## src/rtl/button_event_gen.sv

```systemverilog
// button_event_gen: turns DW debounced button levels into PRESS/RELEASE/LONG/REPEAT
// events. There is one small FSM per bit, timed in en_i ticks. Each event raises a
// per-bit/per-type pending flag, and the flags are drained one at a time over valid/ready.
// Build option: define BTN_EVT_REPEAT_EN to emit REPEAT events while a button is held.
module button_event_gen #(
  parameter int DW               = 4,
  parameter int LONG_PRESS_COUNT = 1000,
  parameter int REPEAT_COUNT     = 200,
  localparam int IDX_W           = (DW > 1) ? $clog2(DW) : 1
) (
  input  logic             clk,
  input  logic             rst,
  input  logic             en_i,
  input  logic [DW-1:0]    in,
  input  logic             evt_ready,
  input  logic             ovf_clr_i,
  output logic             evt_valid,
  output logic [IDX_W-1:0] evt_idx,
  output logic [1:0]       evt_type,
  output logic             ovf_o
);

  localparam int MAXC = (LONG_PRESS_COUNT > REPEAT_COUNT) ? LONG_PRESS_COUNT : REPEAT_COUNT;
  localparam int CW   = $clog2(MAXC + 1);
  localparam logic [CW-1:0] CNT_MAX = '1;
  localparam logic [CW-1:0] LONG_C  = CW'(LONG_PRESS_COUNT);
`ifdef BTN_EVT_REPEAT_EN
  localparam logic [CW-1:0] REP_C   = CW'(REPEAT_COUNT);
`endif

  typedef enum logic [1:0] {IDLE, DOWN, HELD} state_t;

  // Per-lane event strobes, one bit per type: [0] PRESS [1] RELEASE [2] LONG [3] REPEAT
  logic [DW-1:0][3:0] set_evt;
  logic [DW-1:0][3:0] pend;
  logic [DW-1:0][3:0] clr;

  for (genvar i = 0; i < DW; i++) begin : g_lane
    state_t        st, st_nxt;
    logic [CW-1:0] cnt, cnt_nxt, cnt_inc;
    logic [3:0]    ev;

    assign set_evt[i] = ev;

    // Lane state and hold counter
    always_ff @(posedge clk) begin
      if (rst) begin
        st  <= IDLE;
        cnt <= '0;
      end else begin
        st  <= st_nxt;
        cnt <= cnt_nxt;
      end
    end

    // Lane next state and event strobes; only en_i ticks advance anything, release checked first
    always_comb begin
      st_nxt  = st;
      cnt_nxt = cnt;
      ev      = '0;
      cnt_inc = (cnt == CNT_MAX) ? cnt : cnt + CW'(1);
      if (en_i) begin
        unique case (st)
          IDLE: if (in[i]) begin
            ev[0]   = 1'b1;
            cnt_nxt = '0;
            st_nxt  = DOWN;
          end
          DOWN: if (!in[i]) begin
            ev[1]  = 1'b1;
            st_nxt = IDLE;
          end else if (cnt_inc == LONG_C) begin
            ev[2]   = 1'b1;
            cnt_nxt = '0;
            st_nxt  = HELD;
          end else begin
            cnt_nxt = cnt_inc;
          end
          HELD: if (!in[i]) begin
            ev[1]  = 1'b1;
            st_nxt = IDLE;
`ifdef BTN_EVT_REPEAT_EN
          end else if (cnt_inc == REP_C) begin
            ev[3]   = 1'b1;
            cnt_nxt = '0;
`endif
          end else begin
            cnt_nxt = cnt_inc;
          end
          default: st_nxt = IDLE;
        endcase
      end
    end
  end

  logic             load, found, drop;
  logic [IDX_W-1:0] sel_idx;
  logic [1:0]       sel_type;

  assign load = !evt_valid || evt_ready;
  assign drop = |(set_evt & pend & ~clr);

  // Pick the lowest pending {bit, type}; the descending scan leaves the lowest match last
  always_comb begin
    found    = 1'b0;
    sel_idx  = '0;
    sel_type = '0;
    clr      = '0;
    for (int i = DW - 1; i >= 0; i--) begin
      for (int t = 3; t >= 0; t--) begin
        if (pend[i][t]) begin
          found    = 1'b1;
          sel_idx  = IDX_W'(i);
          sel_type = 2'(t);
        end
      end
    end
    if (load && found) clr[sel_idx][sel_type] = 1'b1;
  end

  // Pending flags: a new event wins over a same-cycle drain of the same flag
  always_ff @(posedge clk) begin
    if (rst) pend <= '0;
    else     pend <= (pend & ~clr) | set_evt;
  end

  // Output register, reloaded whenever the consumer is not stalling it
  always_ff @(posedge clk) begin
    if (rst) begin
      evt_valid <= 1'b0;
      evt_idx   <= '0;
      evt_type  <= '0;
    end else if (load) begin
      evt_valid <= found;
      if (found) begin
        evt_idx  <= sel_idx;
        evt_type <= sel_type;
      end
    end
  end

  // Sticky overflow; a fresh drop beats a clear in the same cycle
  always_ff @(posedge clk) begin
    if (rst)            ovf_o <= 1'b0;
    else if (drop)      ovf_o <= 1'b1;
    else if (ovf_clr_i) ovf_o <= 1'b0;
  end

endmodule

```

## config.mk

```make
export PLATFORM = ihp-sg13g2
export DESIGN_NAME = button_event_gen
export DESIGN_NICKNAME = d
export VERILOG_FILES = /design/src/rtl/button_event_gen.sv
export SDC_FILE = /design/constraint.sdc
export NUM_CORES = 1
export LEC_CHECK = 0
export BUFFER_PORTS_ARGS = -buffer_cell sg13g2_buf_2
export CAP_MARGIN = 5
export CORE_ASPECT_RATIO = 1.75
export CORE_UTILIZATION = 45
export CTS_CLUSTER_DIAMETER = 30
export DETAILED_ROUTE_END_ITERATION = 12
export GPL_TIMING_DRIVEN = 0
export PLACE_DENSITY = 0.73
export SLEW_MARGIN = 20
export SYNTH_ARGS = -nofsm -noshare
export SYNTH_HDL_FRONTEND = slang
export SYNTH_SLANG_ARGS = --single-unit
```

## constraint.sdc

```tcl
create_clock -name clk -period 1.8 [get_ports clk]
set_input_delay 0.09 -clock clk [delete_from_list [all_inputs] [get_ports clk]]
set_output_delay 0.09 -clock clk [all_outputs]
set_load 0.005 [all_outputs]
```

## After elaboration in Yosys (flattened, before gate mapping)

Index checks and enable logic that the tools add are counted.

- Logic and storage cells: 223
- Register bits after elaboration: 70
- Bits of input ports: 9
- Bits in latches: 0
- Memories: 0
- Output and inout bits: 6
- ROM bits: 0
- Bits in writable memories: 0

- Reductions and logical operators: 28
- Shifts and indexed selects: 0
- Bitwise gates (word level): 5
- Div/mod/pow operators: 0
- Muxes and demuxes: 130
- Add/sub/neg operators: 4
- Multiply operators: 0
- Eq/ne operators: 36
- Magnitude comparators: 4

Operators by type and width:

| cell | number |
|---|---|
| $mux 10 | 20 |
| $pmux 10 s3 | 4 |
| $mux 2 | 47 |
| $eq 10x10->1 const B | 8 |
| $mux 1 | 47 |
| $add 10x1->10 const B | 4 |
| $and 16x16->16 | 2 |
| $ne 2x2->1 const B | 16 |
| $pmux 2 s3 | 4 |
| $reduce_and 5->1 | 4 |
| $and 15x16->16 | 1 |
| $mux 16 | 1 |
| $not 16->16 | 1 |
| $or 16x15->16 | 1 |
| $reduce_and 4->1 | 4 |
| $reduce_or 16->1 | 1 |
| $mux 3 | 4 |
| $ne 3x3->1 const B | 4 |
| $reduce_bool 3->1 | 4 |
| $demux 4 s2 | 1 |
| $eq 2x1->1 const B | 4 |
| $eq 2x2->1 const B | 4 |
| $logic_not 2->1 | 4 |
| $reduce_or 2->1 | 4 |
| 9 further kinds | 13 |

## Logic depth before layout (Yosys ltp)

Gate-level depths: netlist of run 1.

- Word-level depth: 27
- Mapped depth: 10
- Mapped depth without buffers: 7

## Worst setup path before layout of run 1

Ideal clock, no wire load.

- Kind: flip-flop to flip-flop
- From: reg pend[6] in the netlist's numbering
- To: reg ovf_o
- Path buffers: 1
- Setup time: 126 ps
- Period minus slack after synthesis: 1,401 ps
- Cell stages (with the launch flop): 9
- Path slack: 399 ps
- Arrival time: 1,275 ps
- Required time: 1,674 ps
- Cells stage by stage: dfrbpq_1 -> buf_8 -> or4_1 -> nor4_2 -> o21ai_1 -> nor2b_1 -> or4_1 -> nor4_2 -> a21oi_1

- Longest elaborated chain between the ends: 18
- Elaborated cells between the ends (all ways): 39
- Those cells by class: order compare (4); mux (27); bitwise (3); reduce/logical (5)

Ends and longest elaborated chain:

| what | RTL line | source |
|---|---|---|
| start, declared | 35 | `logic [DW-1:0][3:0] pend;` |
| start signal, assigned | 124 | `else pend <= (pend & ~clr) \| set_evt;` |
| $mux 2 (7 in series) | 111 | `if (pend[i][t]) begin` |
| $lt 2x3->1 (implied by the code) / $ge 2x1->1 (equally long branches) | 118 | `if (load && found) clr[sel_idx][sel_type] = 1'b1;` |
| $logic_and 1x1->1 (implied by the code) | 118 |  |
| $mux 1 (implied by the code) | 118 |  |
| $demux 1 s2 | 118 |  |
| $mux 4 (implied by the code) | 118 |  |
| $demux 4 s2 | 118 |  |
| $mux 16 | 118 |  |
| $not 16->16 | 101 | `assign drop = \|(set_evt & pend & ~clr);` |
| $and 16x16->16 (*) | 101 |  |
| $reduce_or 16->1 (*) | 101 |  |
| $mux 1 / $reduce_bool 2->1 (equally long branches) | n/a |  |
| end signal, assigned | 144 | `if (rst) ovf_o <= 1'b0;` |
| end signal, assigned | 145 | `else if (drop) ovf_o <= 1'b1;` |
| end signal, assigned | 146 | `else if (ovf_clr_i) ovf_o <= 1'b0;` |
| end, declared | 20 | `output logic ovf_o` |

Every way passes the cells marked *; elsewhere a longest branch is shown, timed or not.
A chain may end at the register's enable or synchronous reset.

## Worst setup path in the final report of run 1

- From: reg pend[4] in the netlist's numbering
- To: reg ovf_o

- Longest elaborated chain between the ends: 16
- Elaborated cells between the ends (all ways): 33
- Those cells by class: order compare (4); mux (21); bitwise (3); reduce/logical (5)

Ends and longest elaborated chain:

| what | RTL line |
|---|---|
| $mux 2 (5 in series) | 111 |
| $lt 2x3->1 (implied by the code) / $ge 2x1->1 (equally long branches) | 118 |
| $logic_and 1x1->1 (implied by the code) | 118 |
| $mux 1 (implied by the code) | 118 |
| $demux 1 s2 | 118 |
| $mux 4 (implied by the code) | 118 |
| $demux 4 s2 | 118 |
| $mux 16 | 118 |
| $not 16->16 | 101 |
| $and 16x16->16 (*) | 101 |
| $reduce_or 16->1 (*) | 101 |
| $mux 1 / $reduce_bool 2->1 (equally long branches) | n/a |

Marks and branches as above.

==> metrics.cfg, run 1 <==
[run_status]
status=finished with violations
violations=max-fanout violations

[synthesis]
ys_types=31
syn_avg_cell_area_um2=13.9
seq_area_frac_synth_pct=43.9
synthesis.area_um2=7810
syn_inst=563
yosys_warnings=1
synth_ff_type=dfrbpq_1
ys_ff_latch=70

[placement]
io_buffers=12
hpwl_um=11800
routabilityCongestion=0.483

[detailed_routing]
firstDrtPassIters=4
route.vias.total=4291
wl_per_cell_um=21.8
routed_wl_um=15000
drc=0
dr.first_iter.drc_count=378
ant_nets=0
vias_per_cell=6.21

[sta]
drv_fanout=1
fin_crit_ns=1.67
fin_tns_setup_ns=0
hold_violations=0
setup_viol=0
period_share_pct=93.0
rsz0062_at_grt=false
max_freq_mhz=598
slew_headroom_pct=86.1
maxSlewViolCount=0
skew_ns=0.00819
worstMarginPinSlew_ns=0.347

[worst_setup_path]
worstRegToRegCells=10
critPathMaxFanout=8
r2r_start=pend[4]
crit_type=flop to flop
cp-end-kind=flop
reg2reg_setup_slack_ns=0.13
reg2reg_to=ovf_o
cp.arrival_ns=1.84
startpoint_type=flop
crit_required_ns=1.97

[pwr]
p_per_area_nw_per_um2=457
max-vdd-ir-drop_mv=5.99
p_leak_nw=506

[worst_hold_path]
hp-class=primary input to flop
hold-path-cell-count=3
min_to=g_lane[0].st[0]
hp-start=in[0]

[global_route]
grt_use_total_pct=7.57
grt_pass1_wl_um=24200
grt_max_degree=17
grt_overflow=0
grt_pass1_vias=3929
antenna_found_initial=0

[cts]
cts_root_buffer=buf_8
clock_latency_ns=0.30
clkSinkCount=70
h-tree-depth=4
numCtsBuffers=17
cts_buffer_depth=2
cts_tree=built
clk_pin_slew_worst_paths_ns=0.03

[floorplanning]
die_h_um=209
well_tap_count=0
core_area_um2=16800
rows=45
start_util_pct=46.5
io_pins=15
die_w_um=135
die_area_um2=28200

[final_layout]
regArea_um2=3430
multi_input_area_um2=3810
area_growth_pct=20.1
layout.nets=692
fill_cells=956
finish.utilization_pct=55.8
drive_above_1_share_pct=5.64
diodes=0

[flow_run]
drv_cap=0

placed cells by master (no fill, tap or decap), drive strengths merged, types with 17 or more instances in the layout:
cell type	count
a21oi	87
buf	96
dfrbpq	70
inv	45
nand2	49
nand2b	17
nand3	27
nor2	45
nor3	25
o21ai	43
or2	17
tiehi	70
registers in the layout, summed over array words and instances, names as in the netlist:
name / flops
evt_type: 2
g_lane.cnt: 40
evt_idx: 2
evt_valid: 1
g_lane.st: 8
pend: 16
ovf_o: 1
synth_stat cells (2+ instances only):
cell | n | area (um^2)
inv_1 | 35 | 191
buf_1 | 44 | 319
nor2_1 | 45 | 327
or4_1 | 4 | 58.1
nor4_2 | 2 | 43.5
buf_2 | 2 | 18.1
nand3_1 | 27 | 245
nand2b_1 | 17 | 154
and2_1 | 12 | 109
a22oi_1 | 6 | 65.1
or2_1 | 16 | 145
or3_1 | 2 | 25.4
and3_1 | 6 | 76.2
a21oi_1 | 87 | 789
nor2b_1 | 15 | 136
and4_1 | 4 | 58.1
o21ai_1 | 43 | 390
a221oi_1 | 12 | 174
nand2_1 | 49 | 356
nand3b_1 | 4 | 50.8
nand4_1 | 12 | 131
a21o_1 | 8 | 102
dfrbpq_1 | 70 | 3430
nor4_1 | 10 | 109
nor3_1 | 25 | 227
critical path: stages, from the launching register on:
cell,delay (ns)
dfrbpq_1,0.17
buf_4,0.07
buf_1,0.14
or4_1,0.23
nor4_2,0.14
buf_2,0.14
o21ai_1,0.09
nor2b_1,0.11
or4_1,0.22
nor4_2,0.15
a21oi_1,0.09
cell type report:
| class | count | share of cell area [%] |
|---|---|---|
| Sequential cell | 70 | 36.6 |
| Inverter | 35 | 2.03 |
| Buffer | 48 | 4.00 |
| Timing Repair Buffer | 32 | 2.82 |
| Multi-Input combinational cell | 409 | 40.6 |
| Clock inverter | 10 | 0.580 |
| Tie cell | 70 | 5.41 |
| Clock buffer | 17 | 7.99 |
timing repair:
item	4_1_cts	5_1_grt
hold buffers	1	0
endpoints found under the setup margin	0	1
gates resized for setup	0	0
endpoints found under the hold margin	2	0
setup buffers	0	2
cell families (layout without fill, tap and decap cells):
logic type	count (synthesis)	after routing	synth area share (%)
simple gates	253	253	29.3
compound gates	156	156	19.5
buf+inv	83	142	7.25
other cells	1	70	0.0929
flops	70	70	43.9
routing by layer:
metal | routed length [um] | GRT usage [%] | share of wire [%]
Metal5 | 0 | 0 | 0
Metal4 | 1250 | 0.638 | 8.3
Metal3 | 5240 | 9.50 | 35
Metal2 | 8560 | 21.4 | 57
report_power, final:
group / total, mW / switching (mW) / internal (mW)
registers: 2.15 / 0.0110 / 2.14
logic: 0.246 / 0.157 / 0.0885
clock network: 1.89 / 0.541 / 1.34
how the worst max path moves through the flow:
| stage | from | endpoint | cells past startpoint |
|---|---|---|---|
| final | pend[4] | ovf_o | 10 |
| after global routing | pend[4] | ovf_o | 10 |
| after CTS | pend[4] | ovf_o | 9 |
| after detailed placement | pend[4] | ovf_o | 9 |
| after global placement | pend[6] | ovf_o | 8 |
| after floorplan | pend[6] | ovf_o | 8 |
stage by stage:
| stage | cell area [um^2] | instances | setup WS (ns) | total power, mW | hold WS, ns |
|---|---|---|---|---|---|
| 3_5_place_dp | 8550 | 661 | 0.0981 | 2.41 | 0.258 |
| 3_3_place_gp | 8420 | 644 | 0.174 | 2.40 | 0.286 |
| 5_1_grt | 9380 | 691 | 0.0539 | 4.41 | 0.0115 |
| 2_1_floorplan | 8310 | 632 | 0.399 | 2.33 | 0.209 |
| 6_report | 9380 | 691 | 0.126 | 4.28 | 0.0152 |
| 4_1_cts | 9370 | 689 | 0.0690 | 4.31 | 0.00391 |
No activity file was read; power rests on OpenSTA's default activity.
==> inputs of run 2 (changes only) <==
--- a/config.mk
+++ b/config.mk
@@ -8,11 +8,11 @@
 export BUFFER_PORTS_ARGS = -buffer_cell sg13g2_buf_2
 export CAP_MARGIN = 5
 export CORE_ASPECT_RATIO = 1.75
-export CORE_UTILIZATION = 45
+export CORE_UTILIZATION = 62
 export CTS_CLUSTER_DIAMETER = 30
 export DETAILED_ROUTE_END_ITERATION = 12
 export GPL_TIMING_DRIVEN = 0
-export PLACE_DENSITY = 0.73
+export PLACE_DENSITY = 0.93
 export SLEW_MARGIN = 20
 export SYNTH_ARGS = -nofsm -noshare
 export SYNTH_HDL_FRONTEND = slang
==> metrics.cfg, run 2 (synthesis gave the netlist of run 1 again) <==
[run_status]
status=finished with violations  ; unchanged
violations=max-fanout violations  ; unchanged

[final_layout]
layout_common_cells=a21oi_1 (87), dfrbpq_1 (70), tiehi (70)  ; unchanged
top_regs=g_lane.cnt (40), pend (16), g_lane.st (8)  ; unchanged
largest_reg_flops=40  ; unchanged
layout.nets=696  ; was 692
layout_commonest_cell=a21oi_1  ; unchanged
area_growth_pct=20.6  ; was 20.1%
regMostFlops=g_lane.cnt  ; unchanged
drive_above_1_share_pct=5.61  ; was 5.64%
fill_cells=509  ; was 956
finish.utilization_pct=77.6  ; was 55.8%
diodes=0  ; unchanged

[pwr]
p_per_area_nw_per_um2=456  ; was 457 nW/um^2
p_seq_share_pct=50.1  ; was 50.2%
p_leak_nw=228  ; was 506 nW
power.total_mw=4.30  ; was 4.28 mW
p_int_mw=3.58  ; was 3.57 mW
p_sw_uw=719  ; was 709 uW
power_frac_comb_pct=5.9  ; was 5.7%
swShare_pct=16.7  ; was 16.5%
power_frac_clock_pct=44.0  ; about the same
max-vdd-ir-drop_mv=6.04  ; was 5.99 mV

[floorplanning]
die_w_um=120  ; was 135 um
core_area_um2=12100  ; was 16800 um^2
start_util_pct=64.4  ; was 46.5%
io_pins=15  ; unchanged
rows=38  ; was 45
die_h_um=184  ; was 209 um
die_area_um2=22000  ; was 28200 um^2
well_tap_count=0  ; unchanged

[sta]
period_share_pct=93.8  ; was 93.0%
hold_violations=0  ; unchanged
skew_ns=0.00558  ; was 0.00819 ns
rsz0062_at_grt=false  ; unchanged
maxSlewViolCount=0  ; unchanged
worstMarginPinSlew_ns=0.381  ; was 0.347 ns
fin_tns_setup_ns=0  ; unchanged
max_freq_mhz=592  ; was 598 MHz
drv_fanout=1  ; unchanged
fin_crit_ns=1.69  ; was 1.67 ns
slew_headroom_pct=84.8  ; was 86.1%
setup_viol=0  ; unchanged

[cts]
h-tree-depth=4  ; unchanged
cts_buffer_depth=2  ; unchanged
cts_tree=built  ; unchanged
numCtsBuffers=17  ; unchanged
cts_root_buffer=buf_8  ; unchanged
clk_pin_slew_worst_paths_ns=0.03  ; about the same
clkSinkCount=70  ; unchanged
clock_latency_ns=0.30  ; about the same

[worst_setup_path]
crit_family=simple AND/OR/NAND/NOR gates  ; unchanged
crit_required_ns=1.97  ; about the same
r2r_start=pend[4]  ; unchanged
reg2reg_setup_slack_ns=0.11  ; was 0.13 ns
worstRegToRegCells=10  ; unchanged
crit_type=flop to flop  ; unchanged
cp.arrival_ns=1.86  ; was 1.84 ns
path_cells=buf_4 -> buf_1 -> or4_1 -> nor4_2 -> buf_2 -> and2_1 -> nor2b_2 -> o21ai_1 -> a221oi_1 -> a21oi_1  ; was buf_4 -> buf_1 -> or4_1 -> nor4_2 -> buf_2 -> o21ai_1 -> nor2b_1 -> or4_1 -> nor4_2 -> a21oi_1
worst_path_max_delay_cell=or4_1  ; unchanged
reg2reg_to=ovf_o  ; unchanged
critPathMaxFanout=8  ; unchanged
path_buf_inv=3  ; unchanged
cp-end-kind=flop  ; unchanged
cpPeakStageDelay_ns=0.24  ; was 0.23 ns
startpoint_type=flop  ; unchanged

[placement]
routabilityCongestion=0.511  ; was 0.483
hpwl_um=12000  ; was 11800 um
io_buffers=12  ; unchanged

[detailed_routing]
vias_per_cell=6.57  ; was 6.21
drt-metal2-wl_um=8610  ; was 8560 um
route.metal3.wl_um=5150  ; was 5240 um
wl_per_cell_um=22.9  ; was 21.8 um
routed-wl-metal4_um=2130  ; was 1250 um
routed_wl_um=15900  ; was 15000 um
dr.first_iter.drc_count=479  ; was 378
route.vias.total=4564  ; was 4291
ant_nets=0  ; unchanged
firstDrtPassIters=5  ; was 4
drc=0  ; unchanged

[global_route]
antenna_found_initial=0  ; unchanged
grt_pass1_vias=4126  ; was 3929
grt_max_degree=17  ; unchanged
grt_use_total_pct=10.6  ; was 7.57%
grt_pass1_wl_um=26100  ; was 24200 um
grt_overflow=0  ; unchanged

[worst_hold_path]
hold-path-cell-count=3  ; unchanged
min_to=g_lane[0].st[0]  ; unchanged
hp-start=in[0]  ; unchanged
hp-class=primary input to flop  ; unchanged

[flow_run]
drv_cap=0  ; unchanged

## run 2: worst max-delay path by stage
stage | start | slack, ns | cells past startpoint | endpoint
floorplan | pend[6] | 0.40 | 8 | ovf_o
global placement | pend[6] | 0.19 | 8 | ovf_o
detailed placement | pend[4] | 0.07 | 9 | ovf_o
CTS | pend[4] | 0.03 | 9 | ovf_o
global route | pend[4] | 0.01 | 10 | ovf_o
finish | pend[4] | 0.11 | 10 | ovf_o
## run 2: per-stage QoR
stage / hold WS, ns / cells / setup slack, ns / area, um^2
finish: 0.00905 / 695 / 0.111 / 9420
global route: 0.0147 / 695 / 0.0111 / 9420
CTS: 0.00584 / 690 / 0.0310 / 9380
detailed placement: 0.260 / 661 / 0.0676 / 8550
global placement: 0.284 / 644 / 0.195 / 8420
floorplan: 0.209 / 632 / 0.399 / 8310
## run 2: final cells by class
| type | instances | area (um^2) | area share [%] |
|---|---|---|---|
| Clock inverter | 10 | 54.4 | 0.578 |
| Multi-Input combinational cell | 409 | 3810 | 40.4 |
| Tie cell | 70 | 508 | 5.39 |
| Inverter | 35 | 191 | 2.02 |
| Sequential cell | 70 | 3430 | 36.4 |
| Clock buffer | 17 | 749 | 7.95 |
| Timing Repair Buffer | 36 | 303 | 3.22 |
| Buffer | 48 | 376 | 3.99 |
## run 2: routing by layer
metal	global-route usage, %	share of wire, %
Metal2	31.5	54
Metal3	12.0	32
Metal4	1.09	13
Metal5	0	0.29
## run 2: power by group through the flow
stage / Combinational (mW) / Clock (mW) / Sequential (mW)
3_5_place_dp: 0.237 / 0 / 2.17
5_1_grt: 0.282 / 1.99 / 2.15
4_1_cts: 0.243 / 1.91 / 2.15
6_report: 0.254 / 1.89 / 2.15
3_3_place_gp: 0.220 / 0 / 2.17
2_1_floorplan: 0.164 / 0 / 2.17
## run 2: worst register-to-register path: cells and delay by family, from the launching register on
family,cells,stage delay [ns]
buffers and inverters,3,0.36
and+or+nand+nor,4,0.68
DFF,1,0.17
AOI/OAI and AO/OA,3,0.35
## run 2: repair_timing
action	4_1_cts	5_1_grt
gates resized for setup	0	0
endpoints found under the hold margin	3	0
setup endpoints to repair	0	1
hold buffers	2	0
setup buffers	0	5
==> inputs of run 3 (changes only) <==
--- a/config.mk
+++ b/config.mk
@@ -7,8 +7,10 @@
 export LEC_CHECK = 0
 export BUFFER_PORTS_ARGS = -buffer_cell sg13g2_buf_2
 export CAP_MARGIN = 5
+export CELL_PAD_IN_SITES_DETAIL_PLACEMENT = 1
+export CELL_PAD_IN_SITES_GLOBAL_PLACEMENT = 1
 export CORE_ASPECT_RATIO = 1.75
-export CORE_UTILIZATION = 62
+export CORE_UTILIZATION = 49
 export CTS_CLUSTER_DIAMETER = 30
 export DETAILED_ROUTE_END_ITERATION = 12
 export GPL_TIMING_DRIVEN = 0
==> constraint.sdc (replaced) <==
create_clock -name clk -period 1.6 [get_ports clk]
set_input_delay 0.08 -clock clk [delete_from_list [all_inputs] [get_ports clk]]
set_output_delay 0.08 -clock clk [all_outputs]
set_load 0.005 [all_outputs]
==> metrics.cfg, run 3 (synthesis gave the netlist of run 1 again) <==
[run_status]
status=finished with violations  ; unchanged
violations=max-fanout violations  ; unchanged

[detailed_routing]
vias_per_cell=6.45  ; was 6.57
routed_wl_um=19000  ; was 15900 um
wl_per_cell_um=26.9  ; was 22.9 um
drc=0  ; unchanged
route.vias.total=4538  ; was 4564
firstDrtPassIters=4  ; was 5
ant_nets=0  ; unchanged
dr.first_iter.drc_count=321  ; was 479

[placement]
io_buffers=12  ; unchanged
routabilityCongestion=0.469  ; was 0.511
dp_cells=661  ; unchanged
hpwl_um=13700  ; was 12000 um

[sta]
fin_crit_ns=1.55  ; was 1.69 ns
slew_headroom_pct=87.8  ; was 84.8%
period_share_pct=96.8  ; was 93.8%
hold_violations=0  ; unchanged
worstMarginPinSlew_ns=0.305  ; was 0.381 ns
max_freq_mhz=645  ; was 592 MHz
maxSlewViolCount=0  ; unchanged
drv_fanout=1  ; unchanged
skew_ns=0.00409  ; was 0.00558 ns
rsz0062_at_grt=true  ; was false
setup_viol=0  ; unchanged

[cts]
numCtsBuffers=17  ; unchanged
cts_buffer_depth=2  ; unchanged
clock_latency_ns=0.30  ; about the same
cts_root_buffer=buf_8  ; unchanged
cts_tree=built  ; unchanged
h-tree-depth=4  ; unchanged
clkSinkCount=70  ; unchanged
clk_pin_slew_worst_paths_ns=0.03  ; about the same

[final_layout]
finish.utilization_pct=61.8  ; was 77.6%
area_growth_pct=22.1  ; was 20.6%
regMostFlops=g_lane.cnt  ; unchanged
fin_cells=704  ; was 695
drive_above_1_share_pct=7.24  ; was 5.61%
layout_commonest_cell=a21oi_1  ; unchanged
layout.nets=705  ; was 696
layout_common_cells=a21oi_1 (86), buf_1 (71), tiehi (70)  ; was a21oi_1 (87), dfrbpq_1 (70), tiehi (70)
top_regs=g_lane.cnt (40), pend (16), g_lane.st (8)  ; unchanged
largest_reg_flops=40  ; unchanged
diodes=0  ; unchanged
fill_cells=1095  ; was 509

[floorplanning]
io_pins=15  ; unchanged
die_w_um=130  ; was 120 um
well_tap_count=0  ; unchanged
die_area_um2=26400  ; was 22000 um^2
start_util_pct=50.6  ; was 64.4%
die_h_um=202  ; was 184 um
core_area_um2=15400  ; was 12100 um^2
rows=43  ; was 38

[worst_setup_path]
startpoint_type=flop  ; unchanged
cp.arrival_ns=1.71  ; was 1.86 ns
cp-end-kind=flop  ; unchanged
crit_required_ns=1.76  ; was 1.97 ns
crit_type=flop to flop  ; unchanged
worstRegToRegCells=9  ; was 10
critPathMaxFanout=8  ; unchanged

[pwr]
p_seq_share_pct=49.6  ; was 50.1%
max-vdd-ir-drop_mv=4.60  ; was 6.04 mV
swShare_pct=17.5  ; was 16.7%
power_frac_comb_pct=6.4  ; was 5.9%
power_frac_clock_pct=44.1  ; was 44.0%
p_leak_nw=331  ; was 228 nW
p_sw_uw=858  ; was 719 uW
p_int_mw=4.03  ; was 3.58 mW
power.total_mw=4.89  ; was 4.30 mW
p_per_area_nw_per_um2=513  ; was 456 nW/um^2

[global_route]
grt_pass1_vias=4442  ; was 4126
antenna_found_initial=0  ; unchanged
grt_pass1_wl_um=29600  ; was 26100 um
grt_use_total_pct=10.0  ; was 10.6%
grt_max_degree=17  ; unchanged
grt_overflow=0  ; unchanged

[flow_run]
drv_cap=0  ; unchanged

[worst_hold_path]
hold-path-cell-count=3  ; unchanged
hp-class=primary input to flop  ; unchanged

==> run 3: cell count changes in the layout (fill, tap and decap cells not counted), moves of 2 or more <==
cell    before  now
nor4_1      10    8
and3_2       0    2
buf_1       65   71
buf_2       15   18
and3_1       6    4
nor4_2       2    4
==> run 3: critical path, stage by stage (launching register included) <==
cell      delay [ns]
dfrbpq_1        0.21
buf_8           0.10
or4_1           0.20
nor4_2          0.14
buf_2           0.13
and2_2          0.12
nor2b_2         0.12
o21ai_1         0.10
a221oi_1        0.20
a21oi_1         0.10
==> run 3: per-stage QoR <==
stage | hold WS [ns] | cell area (um^2) | setup slack (ns) | TNS, ns
global route | 0.0179 | 9540 | -0.0553 | -0.0928
global placement | 0.285 | 8420 | -0.0315 | -0.0315
CTS | 0.0106 | 9470 | 0.0245 | 0
detailed placement | 0.261 | 8550 | -0.145 | -0.154
finish | 0.0275 | 9540 | 0.0506 | 0
floorplan | 0.199 | 8310 | 0.199 | 0
==> run 3: what timing repair did <==
action | in CTS | in global routing
resized for setup | 4 | 10
pin swaps | 5 | 10
setup buffers | 10 | 9
endpoints found under the setup margin | 3 | 16
hold buffers | 2 | 0
endpoints found under the hold margin | 3 | 0
==> run 3: area by class of cell <==
cell class / instances / area, um^2 / share of cell area [%]
clock buffers: 17 / 749 / 7.85
plain buffers: 43 / 334 / 3.50
multi-input cells: 409 / 3850 / 40.3
tie cells: 70 / 508 / 5.32
repair buffers: 50 / 425 / 4.45
clock inverters: 10 / 54.4 / 0.570
inverters: 35 / 191 / 2.00
flip-flops and latches: 70 / 3430 / 36.0
==> run 3: final timing paths <==
path                                 start              end  slack (ns)
worst max-delay path               pend[4]            ovf_o        0.05
worst min-delay path                 in[2]  g_lane[2].st[0]        0.03
worst max register to register     pend[4]            ovf_o        0.05
worst min register to register  evt_idx[0]       evt_idx[0]        0.30
==> run 3: power by group through the flow <==
| stage | registers, mW | clock network [mW] | logic [mW] |
|---|---|---|---|
| after floorplan | 2.44 | 0 | 0.184 |
| after global placement | 2.44 | 0 | 0.259 |
| after detailed placement | 2.44 | 0 | 0.276 |
| after CTS | 2.42 | 2.19 | 0.297 |
| after global routing | 2.43 | 2.26 | 0.345 |
| final | 2.42 | 2.16 | 0.312 |
==> run 3: layer usage <==
| metal | GRT usage, % | wire, um | share of wire (%) | up-vias |
|---|---|---|---|---|
| Metal2 | 31.1 | 11400 | 60 | 2118 |
| Metal3 | 10.8 | 5850 | 31 | 201 |
| Metal4 | 0.950 | 1680 | 8.8 | 6 |
| Metal1 | - | - | - | 2213 |
| Metal5 | 0 | 16 | 0.084 | - |
